**config.mk**
```make
export PLATFORM = asap7
export DESIGN_NAME = debug_run_ctrl
export DESIGN_NICKNAME = d
export VERILOG_FILES = /design/src/rtl/debug_run_ctrl.sv
export SDC_FILE = /design/constraint.sdc
export NUM_CORES = 1
export LEC_CHECK = 0
export BUFFER_PORTS_ARGS = -buffer_cell BUFx2_ASAP7_75t_R
export CAP_MARGIN = 20
export CELL_PAD_IN_SITES_DETAIL_PLACEMENT = 0
export CELL_PAD_IN_SITES_GLOBAL_PLACEMENT = 1
export CORE_MARGIN = 2
export CORE_UTILIZATION = 35
export CORNER = TC
export CTS_CLUSTER_DIAMETER = 50
export DETAILED_ROUTE_END_ITERATION = 8
export GPL_ROUTABILITY_DRIVEN = 0
export GPL_TIMING_DRIVEN = 0
export PLACE_DENSITY_LB_ADDON = 0.1
export SLEW_MARGIN = 20
export SYNTH_ARGS = -nofsm -noshare
export SYNTH_HDL_FRONTEND = slang
export SYNTH_SLANG_ARGS = --single-unit
```
**constraint.sdc**
```tcl
# times in ps, capacitances in fF
create_clock -name clk -period 600 [get_ports clk]
set_input_delay 120 -clock clk [delete_from_list [all_inputs] [get_ports clk]]
set_output_delay 120 -clock clk [all_outputs]
set_load 3 [all_outputs]
```
**src/rtl/debug_run_ctrl.sv**
```systemverilog
// debug_run_ctrl: run/halt/single-step sequencer feeding the CPU pipeline stall.
// Ports:
//   clk, rstn     clock, synchronous active-low reset
//   halt_req      debug halt level (breakpoint or debug switch)
//   step_btn      debounced step button level; rising edge requests a step
//   step_count    instructions released per step (0 behaves as 1)
//   commit_valid  one instruction retired this cycle
//   cpu_stall     freeze pipeline
//   halted        sequencer is in HALTED
//   stepping      sequencer is in STEP
//   steps_left    commits still owed to the current step
//   step_done     one-cycle pulse on normal step completion
//   step_timeout  sticky flag: a step stopped because nothing retired
module debug_run_ctrl #(
    parameter int unsigned CNT_W  = 8,
    parameter int unsigned WDOG_W = 16
) (
    input  logic             clk,
    input  logic             rstn,
    input  logic             halt_req,
    input  logic             step_btn,
    input  logic [CNT_W-1:0] step_count,
    input  logic             commit_valid,
    output logic             cpu_stall,
    output logic             halted,
    output logic             stepping,
    output logic [CNT_W-1:0] steps_left,
    output logic             step_done,
    output logic             step_timeout
);

    localparam logic [WDOG_W-1:0] WDOG_MAX = '1;

    typedef enum logic [1:0] {
        ST_RUN    = 2'd0,
        ST_HALTED = 2'd1,
        ST_STEP   = 2'd2
    } state_e;

    state_e             state_q, state_d;
    logic [CNT_W-1:0]   steps_left_q, steps_left_d;
    logic [WDOG_W-1:0]  wdog_q, wdog_d;
    logic               prev_btn_q, prev_btn_d;
    logic               cpu_stall_q, cpu_stall_d;
    logic               halted_q, halted_d;
    logic               stepping_q, stepping_d;
    logic               step_done_q, step_done_d;
    logic               step_timeout_q, step_timeout_d;

    logic               step_req;
    logic [WDOG_W-1:0]  wdog_inc;

    // Next state, counters and Moore outputs derived from the next state
    always_comb begin
        state_d        = state_q;
        steps_left_d   = steps_left_q;
        wdog_d         = wdog_q;
        prev_btn_d     = step_btn;
        step_done_d    = 1'b0;
        step_timeout_d = step_timeout_q;

        // prev_btn tracks the button in every state so a held button never re-fires
        step_req = step_btn & ~prev_btn_q;
        wdog_inc = (wdog_q == WDOG_MAX) ? wdog_q : wdog_q + WDOG_W'(1);

        unique case (state_q)
            ST_RUN: begin
                steps_left_d = '0;
                if (halt_req) begin
                    state_d = ST_HALTED;
                end
            end
            ST_HALTED: begin
                // also flushes a count held over from a watchdog abort
                steps_left_d = '0;
                if (!halt_req) begin
                    state_d = ST_RUN;
                end else if (step_req) begin
                    state_d        = ST_STEP;
                    steps_left_d   = (step_count == '0) ? CNT_W'(1) : step_count;
                    wdog_d         = '0;
                    step_timeout_d = 1'b0;
                end
            end
            ST_STEP: begin
                if (!halt_req) begin
                    state_d      = ST_RUN;
                    steps_left_d = '0;
                end else if (commit_valid) begin
                    wdog_d = '0;
                    if (steps_left_q == CNT_W'(1)) begin
                        state_d      = ST_HALTED;
                        steps_left_d = '0;
                        step_done_d  = 1'b1;
                    end else if (steps_left_q != '0) begin
                        steps_left_d = steps_left_q - CNT_W'(1);
                    end
                end else begin
                    // expiry fires on the idle cycle that brings the count to its max
                    wdog_d = wdog_inc;
                    if (wdog_inc == WDOG_MAX) begin
                        state_d        = ST_HALTED;
                        step_timeout_d = 1'b1;
                    end
                end
            end
            default: begin
                state_d      = ST_RUN;
                steps_left_d = '0;
            end
        endcase

        if (!halt_req) begin
            step_timeout_d = 1'b0;
        end

        cpu_stall_d = (state_d == ST_HALTED);
        halted_d    = (state_d == ST_HALTED);
        stepping_d  = (state_d == ST_STEP);
    end

    // State and output registers
    always_ff @(posedge clk) begin
        if (!rstn) begin
            state_q        <= ST_RUN;
            steps_left_q   <= '0;
            wdog_q         <= '0;
            prev_btn_q     <= 1'b0;
            cpu_stall_q    <= 1'b0;
            halted_q       <= 1'b0;
            stepping_q     <= 1'b0;
            step_done_q    <= 1'b0;
            step_timeout_q <= 1'b0;
        end else begin
            state_q        <= state_d;
            steps_left_q   <= steps_left_d;
            wdog_q         <= wdog_d;
            prev_btn_q     <= prev_btn_d;
            cpu_stall_q    <= cpu_stall_d;
            halted_q       <= halted_d;
            stepping_q     <= stepping_d;
            step_done_q    <= step_done_d;
            step_timeout_q <= step_timeout_d;
        end
    end

    assign cpu_stall    = cpu_stall_q;
    assign halted       = halted_q;
    assign stepping     = stepping_q;
    assign steps_left   = steps_left_q;
    assign step_done    = step_done_q;
    assign step_timeout = step_timeout_q;

endmodule

```
==> reports/metrics.json, run 1 <==
{
  "mostFrequentLayoutCell": "BUFx2",
  "cts_buffer_count": 5,
  "yosys.area_share.simple": 0.292,
  "timing.critical_path.from_type": "flip-flop",
  "synthToLayoutAreaGrowth_pct": 15.2,
  "drv_slew": 0,
  "ys_seq_elements": 29,
  "tritoncts": "built",
  "timing.setup.tns_ps": 0,
  "post_synth_instance_area_um2": 30.6,
  "cts_post_setup_buffers_inserted": 0,
  "ys_dominant_reg_cell": "DFFHQNx1",
  "holdBufCountCts": 0,
  "clock_latency_ps": 53,
  "die_width_um": 13.3,
  "vias_per_cell": 6.97,
  "arrival_time_of_the_worst_setup_path_ps": 402,
  "synth_compound_area_frac": 0.327,
  "n_antenna_cell": 0,
  "post_drt_wl_per_cell_um": 2.05,
  "1st_pass_router_iterations": 3,
  "fin_skew_ps": 5.90,
  "design.core.area_um2": 85.3,
  "async_reset_ff_frac": 0,
  "multi_input_comb_area_um2": 19.4,
  "seq_area_um2": 8.46,
  "clk_pin_slew_ps": 33,
  "post-place-cells": 343,
  "post-route-period-util": 0.593,
  "slew_of_the_pin_with_the_lowest_slew_margin_ps": 72.4,
  "min-delay-path-class": "reg -> reg",
  "drt.antenna.violating_nets": 0,
  "pre_cts_ws_ps": 237,
  "finalWorstSetupSlack_ps": 244,
  "syn_inst": 250,
  "criticalPathCategory": "reg -> reg",
  "min_period_ps": 356,
  "max_cap_viol_count": 0,
  "final-hold-violation-count": 0,
  "synth-xor-area-share": 0.0157,
  "initial_utilization": 0.359,
  "core.rowCount": 34,
  "design.portCount": 26,
  "sum_of_routed_wire_length_over_all_layers_um": 719,
  "placement.io_buffers": 25,
  "post_route_cells_drive_above_1_share": 0.399,
  "syn-num-nets": 263,
  "yosysUniqueCellTypes": 36,
  "synth-warning-count": 1,
  "critPathCaptureType": "flip-flop",
  "clockBufferDepth": 2,
  "m4_wirelength_um": 41,
  "post_synth.cell_area_avg_um2": 0.122,
  "drc": 0,
  "commonest_cells_after_routing_fill_and_taps_aside": "41 x BUFx2, 29 x DFFHQNx1, 28 x INVx1, 28 x AND2x2, 19 x AO21x1",
  "grt_pass1_wl_um": 1150,
  "die_area_um2": 178,
  "htreeDepth": 2,
  "yosysSeqAreaShare": 0.277,
  "power.density_nw_per_um2": 3190,
  "finalCoreUtilization": 0.413,
  "grt_start_max_net_pins": 11,
  "clk_root_buffer_cell": "BUFx2",
  "synth_comb_area_leader": "compound AO/OA/AOI/OAI gates",
  "cellLeakagePower_nw": 35.1,
  "synth_fa_ha_area_frac": 0,
  "worst_slew_margin_rel": 0.774,
  "vias": 2447,
  "critical_path_required_ps": 646,
  "fill_cells": 457,
  "status": "completed",
  "floorplan.die.height_um": 13.3,
  "place.detailed.hpwl_um": 537,
  "cts_sink_count": 29,
  "timing.critical_path.fanout_max": 10,
  "design.final.nets": 295,
  "finalPower_mw": 0.112,
  "first_iter_violations": 53,
  "rsz0062_at_grt": "no",
  "global_route.usage.total": 0.0491,
  "setup_viol_count_final": 0,
  "m3_length_um": 324,
  "vdd.ir_drop.worst_mv": 0.839,
  "highest_achievable_clock_rate_mhz": 2810,
  "vias_in_the_first_global_route": 2252,
  "instances_no_fill": 351,
  "m2_length_um": 322,
  "grt_overflow": 0,
  "cts_repair_resize_count": 0
}
==> layout make-up <==
| cell class | count | area share |
|---|---|---|
| plain buffers | 16 | 0.0422 |
| clock buffers | 8 | 0.0240 |
| inverters | 28 | 0.0348 |
| multi-input cells | 177 | 0.551 |
| flip-flops and latches | 29 | 0.240 |
| well taps | 68 | 0.0563 |
| repair buffers | 25 | 0.0517 |
==> critical path, cell delays in order (launching register included) <==
cell	delay, ps
DFFHQNx1	57
BUFx4f	26
OR4x1	58
OR4x2	62
BUFx6f	30
OAI21x1	15
AND4x1	43
AND4x1	34
OR2x2	19
==> registers in the layout, summed over array words and instances, names as in the netlist <==
signal and count:
state_q 2, wdog_q 16, steps_left 8, prev_btn_q 1, step_done 1, step_timeout 1
==> routing by layer <==
metal  global-route usage  part of all wire  vias up
M7                      0                 0        -
M6                      0                 0        0
M5                 0.0152             0.042        0
M4                 0.0157             0.057       25
M3                 0.0888              0.45       95
M2                  0.120              0.45     1354
M1                      -                 -      973
==> stage by stage <==
step	hold WS [ps]	area (µm²)
4_1_cts	74.1	35.2
3_5_place_dp	75.1	34.4
6_report	74.3	35.2
5_1_grt	76.3	35.2
3_3_place_gp	74.6	34.4
2_1_floorplan	71.9	30.6
==> path summary, 6_finish.rpt <==
path | from | end | slack, ps | depth (start not counted)
hold / removal | wdog_q[3] | wdog_q[3] | 74 | 2
hold reg to reg | wdog_q[3] | wdog_q[3] | 74 | 2
setup reg to reg | wdog_q[13] | step_timeout | 244 | 8
setup / recovery | wdog_q[13] | step_timeout | 244 | 8
==> synth_stat cells (7+ instances only) <==
library cell	number	area (µm²)
DFFHQNx1	29	8.46
AND2x2	28	2.45
INVx1	28	1.22
AO21x1	19	1.66
AO32x1	12	1.40
OA21x2	12	1.22
BUFx2	10	0.729
NAND2x1	9	0.787
OAI21x1	9	1.05
NOR2x1	7	0.612
OAI22x1	7	1.02
OR2x2	7	0.612
OR4x1	7	0.714
==> power breakdown <==
part | internal (mW) | switching (mW) | total [mW]
Combinational | 0.00420 | 0.00518 | 0.00941
Clock | 0.0239 | 0.0212 | 0.0451
Sequential | 0.0573 | 0.000577 | 0.0579
==> kinds of logic (layout without fill, tap and decap cells) <==
family	Yosys count	count (layout)
AO/OA/AOI/OAI	83	83
XOR/XNOR	3	3
buffers and inverters	44	77
AND/OR/NAND/NOR	91	91
flip-flops	29	29
Power figures use the tool's default switching activity.
==> run 2: changes to the inputs <==
==> constraint.sdc (replaced) <==
# times in ps, capacitances in fF
create_clock -name clk -period 317 [get_ports clk]
set_input_delay 63.4 -clock clk [delete_from_list [all_inputs] [get_ports clk]]
set_output_delay 63.4 -clock clk [all_outputs]
set_load 3 [all_outputs]
==> reports/metrics.json, run 2 (same netlist as run 1, synthesis figures left out) <==
{
  "fill_cells": {"value": 515, "change": "+13%"},
  "power.density": {"value": 5250, "unit": "nW/µm²", "change": "+64%"},
  "status": "finished, violations left",
  "crit_path_top_delay_cell": "OR4x2",
  "path_buf_inv": {"value": 2, "change": "unchanged"},
  "holdBufCountCts": {"value": 0, "change": "unchanged"},
  "multi_input_comb_area": {"value": 19.7, "unit": "µm²", "change": "+1.3%"},
  "max_cap_viol_count": {"value": 0, "change": "unchanged"},
  "design.core.area": {"value": 85.3, "unit": "µm²", "change": "unchanged"},
  "p_comb_frac": {"value": 0.090, "change": "+0.006"},
  "mostFrequentLayoutCell": "BUFx3",
  "final-hold-violation-count": {"value": 0, "change": "unchanged"},
  "finalWorstSetupSlack": {"value": -4.52, "unit": "ps", "change": "-249 ps"},
  "placement.io_buffers": {"value": 25, "change": "unchanged"},
  "finalPower": {"value": 0.202, "unit": "mW", "change": "+79%"},
  "arrival_time_of_the_worst_setup_path": {"value": 364, "unit": "ps", "change": "-38 ps"},
  "failed_checks": "setup timing",
  "global_route.usage.total": {"value": 0.0498, "change": "+0.000723"},
  "post_drt_wl_per_cell": {"value": 1.93, "unit": "µm", "change": "-5.8%"},
  "timing.critical_path.from_type": "flip-flop",
  "synthToLayoutAreaGrowth_pct": 25.8,
  "min-delay-path-class": "in -> reg",
  "timing.setup.tns": {"value": -8.29, "unit": "ps", "change": "-8.29 ps"},
  "clockBufferDepth": {"value": 2, "change": "unchanged"},
  "drt.antenna.violating_nets": {"value": 0, "change": "unchanged"},
  "largest_reg_flops": {"value": 16, "change": "unchanged"},
  "vdd.ir_drop.worst": {"value": 1.22, "unit": "mV", "change": "+46%"},
  "design.final.nets": {"value": 329, "change": "+12%"},
  "critical_path_required": {"value": 360, "unit": "ps", "change": "-286 ps"},
  "sum_of_routed_wire_length_over_all_layers": {"value": 743, "unit": "µm", "change": "+3.3%"},
  "clk_root_buffer_cell": "BUFx2",
  "share_clk_of_total_power": {"value": 0.367, "change": "-0.034"},
  "min_period": {"value": 322, "unit": "ps", "change": "-34.1 ps"},
  "placedInstanceArea": {"value": 34.4, "unit": "µm²", "change": "+0.13%"},
  "initial_utilization": {"value": 0.359, "change": "unchanged"},
  "post_route_cells_drive_above_1_share": {"value": 0.476, "change": "+0.0770"},
  "vias_per_cell": {"value": 6.78, "change": "-2.8%"},
  "critical_path.cell_chain": "BUFx6f > OR4x2 > OR4x2 > BUFx6f > OAI21x1 > AND4x1 > AND4x1 > OR2x2",
  "n_antenna_cell": {"value": 0, "change": "unchanged"},
  "rsz0062_at_grt": "yes",
  "seqPwrFrac": {"value": 0.543, "change": "+0.028"},
  "tritoncts": "built",
  "drc": {"value": 0, "change": "unchanged"},
  "vias_in_the_first_global_route": {"value": 2377, "change": "+5.6%"},
  "die_width": {"value": 13.3, "unit": "µm", "change": "unchanged"},
  "worst_slew_margin_rel": {"value": 0.775, "change": "+0.00166"},
  "delay_heaviest_family_cp": "simple AND/OR/NAND/NOR gates",
  "power.switching": {"value": 0.0534, "unit": "mW", "change": "+98%"},
  "internal_power": {"value": 0.148, "unit": "mW", "change": "+74%"},
  "commonest_cells_after_routing_fill_and_taps_aside": "40 x BUFx3, 35 x BUFx2, 28 x INVx1, 28 x AND2x2, 28 x DFFHQNx1",
  "grt_start_max_net_pins": {"value": 11, "change": "unchanged"},
  "cts_sink_count": {"value": 29, "change": "unchanged"},
  "floorplan.die.height": {"value": 13.3, "unit": "µm", "change": "unchanged"},
  "vias": {"value": 2610, "change": "+6.7%"},
  "design.portCount": {"value": 26, "change": "unchanged"},
  "criticalPathCategory": "reg -> reg",
  "clock_latency": {"value": 53, "unit": "ps", "change": "about the same"},
  "clk_pin_slew": {"value": 34, "unit": "ps", "change": "about the same"},
  "swShare": {"value": 0.265, "change": "+0.0250"},
  "setup_viol_count_final": {"value": 3, "change": "+3"},
  "timing.critical_path.fanout_max": {"value": 5, "change": "-5"},
  "cellLeakagePower": {"value": 42.8, "unit": "nW", "change": "+22%"},
  "core.rowCount": {"value": 34, "change": "unchanged"},
  "drv_slew": {"value": 0, "change": "unchanged"},
  "grt_pass1_wl": {"value": 1170, "unit": "µm", "change": "+2.3%"},
  "critPathCaptureType": "flip-flop",
  "place.detailed.hpwl": {"value": 539, "unit": "µm", "change": "+0.45%"},
  "register_bank_with_the_most_flops": "wdog_q",
  "highest_achievable_clock_rate": {"value": 3110, "unit": "MHz", "change": "+11%"},
  "htreeDepth": {"value": 2, "change": "unchanged"},
  "first_iter_violations": {"value": 37, "change": "-30%"},
  "final_design_area_no_fill": {"value": 38.5, "unit": "µm²", "change": "+9.2%"},
  "die_area": {"value": 178, "unit": "µm²", "change": "unchanged"},
  "critPathMaxStageDelay": {"value": 58, "unit": "ps", "change": "-4 ps"},
  "cts_buffer_count": {"value": 5, "change": "unchanged"},
  "fin_skew": {"value": 5.62, "unit": "ps", "change": "-0.277 ps"},
  "post-route-period-util": {"value": 1.01, "change": "+0.422"},
  "1st_pass_router_iterations": {"value": 3, "change": "unchanged"},
  "grt_overflow": {"value": 0, "change": "unchanged"},
  "slew_of_the_pin_with_the_lowest_slew_margin": {"value": 71.9, "unit": "ps", "change": "-0.530 ps"},
  "seq_area": {"value": 8.47, "unit": "µm²", "change": "+0.17%"}
}
==> run 2: per-stage QoR <==
step / hold WS [ps] / cells / setup WS, ps / util
2_1_floorplan: 65.3 / 250 / -5.86 / -
3_3_place_gp: 74.5 / 343 / -38.0 / 0.404
3_5_place_dp: 74.4 / 343 / -35.6 / 0.404
4_1_cts: 26.6 / 369 / -10.2 / 0.432
5_1_grt: 24.4 / 385 / -9.16 / 0.451
6_report: 29.5 / 385 / -4.52 / 0.451
==> run 2: final timing paths <==
check,from,endpoint,slack [ps],depth (start not counted)
worst max-delay path,wdog_q[14],step_timeout,-5,8
worst min register to register,steps_left[6],steps_left[6],79,2
worst min-delay path,step_btn,prev_btn_q,29,2
worst max register to register,wdog_q[14],step_timeout,-5,8
==> run 2: worst register-to-register path: cells and delay by family (launching register included) <==
family | cells | stage delay, ps
buf+inv | 2 | 50
simple gates | 5 | 194
flops | 1 | 58
compound gates | 1 | 11
==> run 2: power groups by stage <==
stage	Sequential [mW]	Combinational, mW	Clock (mW)
after floorplan	0.114	0.0115	0
after global placement	0.114	0.0180	0
after detailed placement	0.114	0.0178	0
after CTS	0.110	0.0179	0.0760
after global routing	0.110	0.0192	0.0793
final	0.110	0.0182	0.0740
==> run 2: metal layers <==
layer	track usage	wire length [µm]
M2	0.117	323
M3	0.0957	345
M4	0.0140	47
M5	0.0150	27
M6	0	0
M7	0	0
==> run 2: what timing repair did <==
action	4_1_cts	5_1_grt
pin swaps	13	9
endpoints found under the setup margin	3	14
setup buffers	18	18
gates resized for setup	5	6
==> run 2: layout make-up <==
cell class                 count  area share
sequential                    29       0.220
timing repair buffer          61       0.131
multi-input combinational    177       0.511
clock inverter                 2     0.00379
tap                           68      0.0516
clock buffer                   6      0.0148
inverter                      28      0.0318
buffer                        14      0.0360
==> run 3: changes to the inputs <==
--- a/config.mk
+++ b/config.mk
@@ -12,6 +12,7 @@
 export CORE_MARGIN = 2
 export CORE_UTILIZATION = 35
 export CORNER = TC
+export CTS_BUF_LIST = BUFx16f_ASAP7_75t_R
 export CTS_CLUSTER_DIAMETER = 50
 export DETAILED_ROUTE_END_ITERATION = 8
 export GPL_ROUTABILITY_DRIVEN = 0
==> reports/metrics.json, run 3 (same netlist as run 1, synthesis figures left out) <==
{
  "status": "finished, violations left",
  "failed_checks": "setup timing",
  "min-delay-path-class": "in -> reg",
  "hold_path_end": "prev_btn_q",
  "drt.antenna.violating_nets": {"value": 0, "change": "unchanged"},
  "critPathCaptureType": "flip-flop",
  "criticalPathCategory": "reg -> reg",
  "initial_utilization": {"value": 0.359, "change": "unchanged"},
  "post_drt_wl_per_cell": {"value": 1.97, "unit": "µm", "change": "+2.0%"},
  "worst-r2r-cell-count": {"value": 8, "change": "unchanged"},
  "seq_area": {"value": 8.47, "unit": "µm²", "change": "unchanged"},
  "vias": {"value": 2602, "change": "-0.31%"},
  "finalWorstSetupSlack": {"value": -4.93, "unit": "ps", "change": "-0.410 ps"},
  "commonest_cells_after_routing_fill_and_taps_aside": "39 x BUFx3, 31 x BUFx2, 28 x INVx1, 28 x AND2x2, 28 x DFFHQNx1",
  "fill_cells": {"value": 505, "change": "-1.9%"},
  "drv_slew": {"value": 0, "change": "unchanged"},
  "core.rowCount": {"value": 34, "change": "unchanged"},
  "critical_path_required": {"value": 346, "unit": "ps", "change": "-14 ps"},
  "tritoncts": "built",
  "first_iter_violations": {"value": 34, "change": "-8.1%"},
  "1st_pass_router_iterations": {"value": 4, "change": "+1"},
  "largest_reg_flops": {"value": 16, "change": "unchanged"},
  "n_antenna_cell": {"value": 0, "change": "unchanged"},
  "arrival_time_of_the_worst_setup_path": {"value": 351, "unit": "ps", "change": "-13 ps"},
  "die_width": {"value": 13.3, "unit": "µm", "change": "unchanged"},
  "design.core.area": {"value": 85.3, "unit": "µm²", "change": "unchanged"},
  "grt_pass1_wl": {"value": 1180, "unit": "µm", "change": "+0.51%"},
  "final-hold-violation-count": {"value": 0, "change": "unchanged"},
  "min_period": {"value": 322, "unit": "ps", "change": "+0.410 ps"},
  "regToRegEndpoint": "step_timeout",
  "cts_sink_count": {"value": 29, "change": "unchanged"},
  "m4_wirelength": {"value": 45, "unit": "µm", "change": "-4.3%"},
  "synthToLayoutAreaGrowth_pct": 28.6,
  "vias_per_cell": {"value": 6.76, "change": "-0.31%"},
  "highest_achievable_clock_rate": {"value": 3110, "unit": "MHz", "change": "-0.13%"},
  "global_route.usage.total": {"value": 0.0502, "change": "+0.000385"},
  "clk_pin_slew": {"value": 10, "unit": "ps", "change": "-23 ps"},
  "worst_slew_margin_rel": {"value": 0.772, "change": "-0.00356"},
  "drc": {"value": 0, "change": "unchanged"},
  "slew_of_the_pin_with_the_lowest_slew_margin": {"value": 73.0, "unit": "ps", "change": "+1.14 ps"},
  "worst_hold_slack": {"value": 47.3, "unit": "ps", "change": "+17.9 ps"},
  "register_bank_with_the_most_flops": "wdog_q",
  "clockBufferDepth": {"value": 2, "change": "unchanged"},
  "sum_of_routed_wire_length_over_all_layers": {"value": 758, "unit": "µm", "change": "+2.0%"},
  "clock_latency": {"value": 40, "unit": "ps", "change": "-12 ps"},
  "vias_in_the_first_global_route": {"value": 2375, "change": "-0.084%"},
  "rsz0062_at_grt": "yes",
  "post_route_cells_drive_above_1_share": {"value": 0.470, "change": "-0.00631"},
  "design.final.nets": {"value": 329, "change": "unchanged"},
  "power.density": {"value": 7520, "unit": "nW/µm²", "change": "+43%"},
  "timing.critical_path.from_type": "flip-flop",
  "post-route-period-util": {"value": 1.02, "change": "+0.00129"},
  "cellLeakagePower": {"value": 44.6, "unit": "nW", "change": "+4.1%"},
  "vdd.ir_drop.worst": {"value": 2.53, "unit": "mV", "change": "+110%"},
  "timing.critical_path.fanout_max": {"value": 5, "change": "unchanged"},
  "cts_buffer_count": {"value": 5, "change": "unchanged"},
  "grt_overflow": {"value": 0, "change": "unchanged"},
  "m3_length": {"value": 357, "unit": "µm", "change": "+3.5%"},
  "fin_skew": {"value": 2.45, "unit": "ps", "change": "-3.17 ps"},
  "place.detailed.hpwl": {"value": 539, "unit": "µm", "change": "unchanged"},
  "design.portCount": {"value": 26, "change": "unchanged"},
  "placement.io_buffers": {"value": 25, "change": "unchanged"},
  "setup_viol_count_final": {"value": 1, "change": "-2"},
  "max_cap_viol_count": {"value": 0, "change": "unchanged"},
  "grt_start_max_net_pins": {"value": 11, "change": "unchanged"},
  "regToRegSetupSlack": {"value": -5, "unit": "ps", "change": "about the same"},
  "worstHoldPathCells": {"value": 2, "change": "unchanged"},
  "pre_cts_ws": {"value": -35.6, "unit": "ps", "change": "unchanged"},
  "timing.rr.start": "wdog_q[14]",
  "floorplan.die.height": {"value": 13.3, "unit": "µm", "change": "unchanged"},
  "die_area": {"value": 178, "unit": "µm²", "change": "unchanged"},
  "clk_root_buffer_cell": "BUFx16f",
  "hold_path.startpoint": "step_btn",
  "mostFrequentLayoutCell": "BUFx3",
  "m2_length": {"value": 325, "unit": "µm", "change": "+0.62%"},
  "multi_input_comb_area": {"value": 19.4, "unit": "µm²", "change": "-1.2%"},
  "htreeDepth": {"value": 2, "change": "unchanged"}
}
run 3: per-layer routing:
metal,track usage,part of all wire
M7,0,0
M3,0.0960,0.47
M2,0.118,0.43
M6,0,0
M4,0.0140,0.059
M5,0.0161,0.040
run 3: critical path: stages (launching register included):
cell	delay, ps
DFFHQNx1	51
BUFx6f	23
OR4x2	47
OR4x2	57
BUFx3	24
AOI221x1	14
AND4x2	42
AND4x1	31
OR2x2	20
run 3: power breakdown:
group | switching, mW | total [mW] | internal (mW)
clock | 0.0540 | 0.166 | 0.112
sequential | 0.00109 | 0.112 | 0.111
combinational | 0.00981 | 0.0179 | 0.00803
run 3: per-stage QoR:
| step | util | std cells | TNS [ps] | power (mW) | instance area [µm²] |
|---|---|---|---|---|---|
| finish | 0.461 | 385 | -4.93 | 0.296 | 39.3 |
| global route | 0.461 | 385 | -15.8 | 0.302 | 39.3 |
| CTS | 0.445 | 369 | -7.43 | 0.298 | 37.9 |
| detailed placement | 0.404 | 343 | -76.4 | 0.132 | 34.4 |
| global placement | 0.404 | 343 | -81.5 | 0.132 | 34.4 |
| floorplan | - | 250 | -5.86 | 0.126 | 30.6 |
run 3: cell type report:
type	instances	share of cell area
Multi-Input combinational cell	177	0.494
Clock buffer	5	0.0408
Timing Repair Buffer	61	0.126
Clock inverter	3	0.00519
Sequential cell	29	0.216
Inverter	28	0.0312
Buffer	14	0.0364
Tap cell	68	0.0504
run 3: worst max-delay path by stage:
stage | startpoint | to | slack [ps]
final | wdog_q[14] | step_timeout | -5
after CTS | wdog_q[8] | step_timeout | -7
after detailed placement | wdog_q[7] | step_timeout | -36
after global routing | wdog_q[14] | step_timeout | -10
after floorplan | wdog_q[13] | step_timeout | -6
after global placement | wdog_q[7] | step_timeout | -38
run 3: repair_timing:
action	in CTS	in global routing
setup buffers	18	18
resized for setup	5	3
endpoints found under the setup margin	3	6
hold endpoints to repair	0	0
hold buffers	0	0
pin swaps	11	9
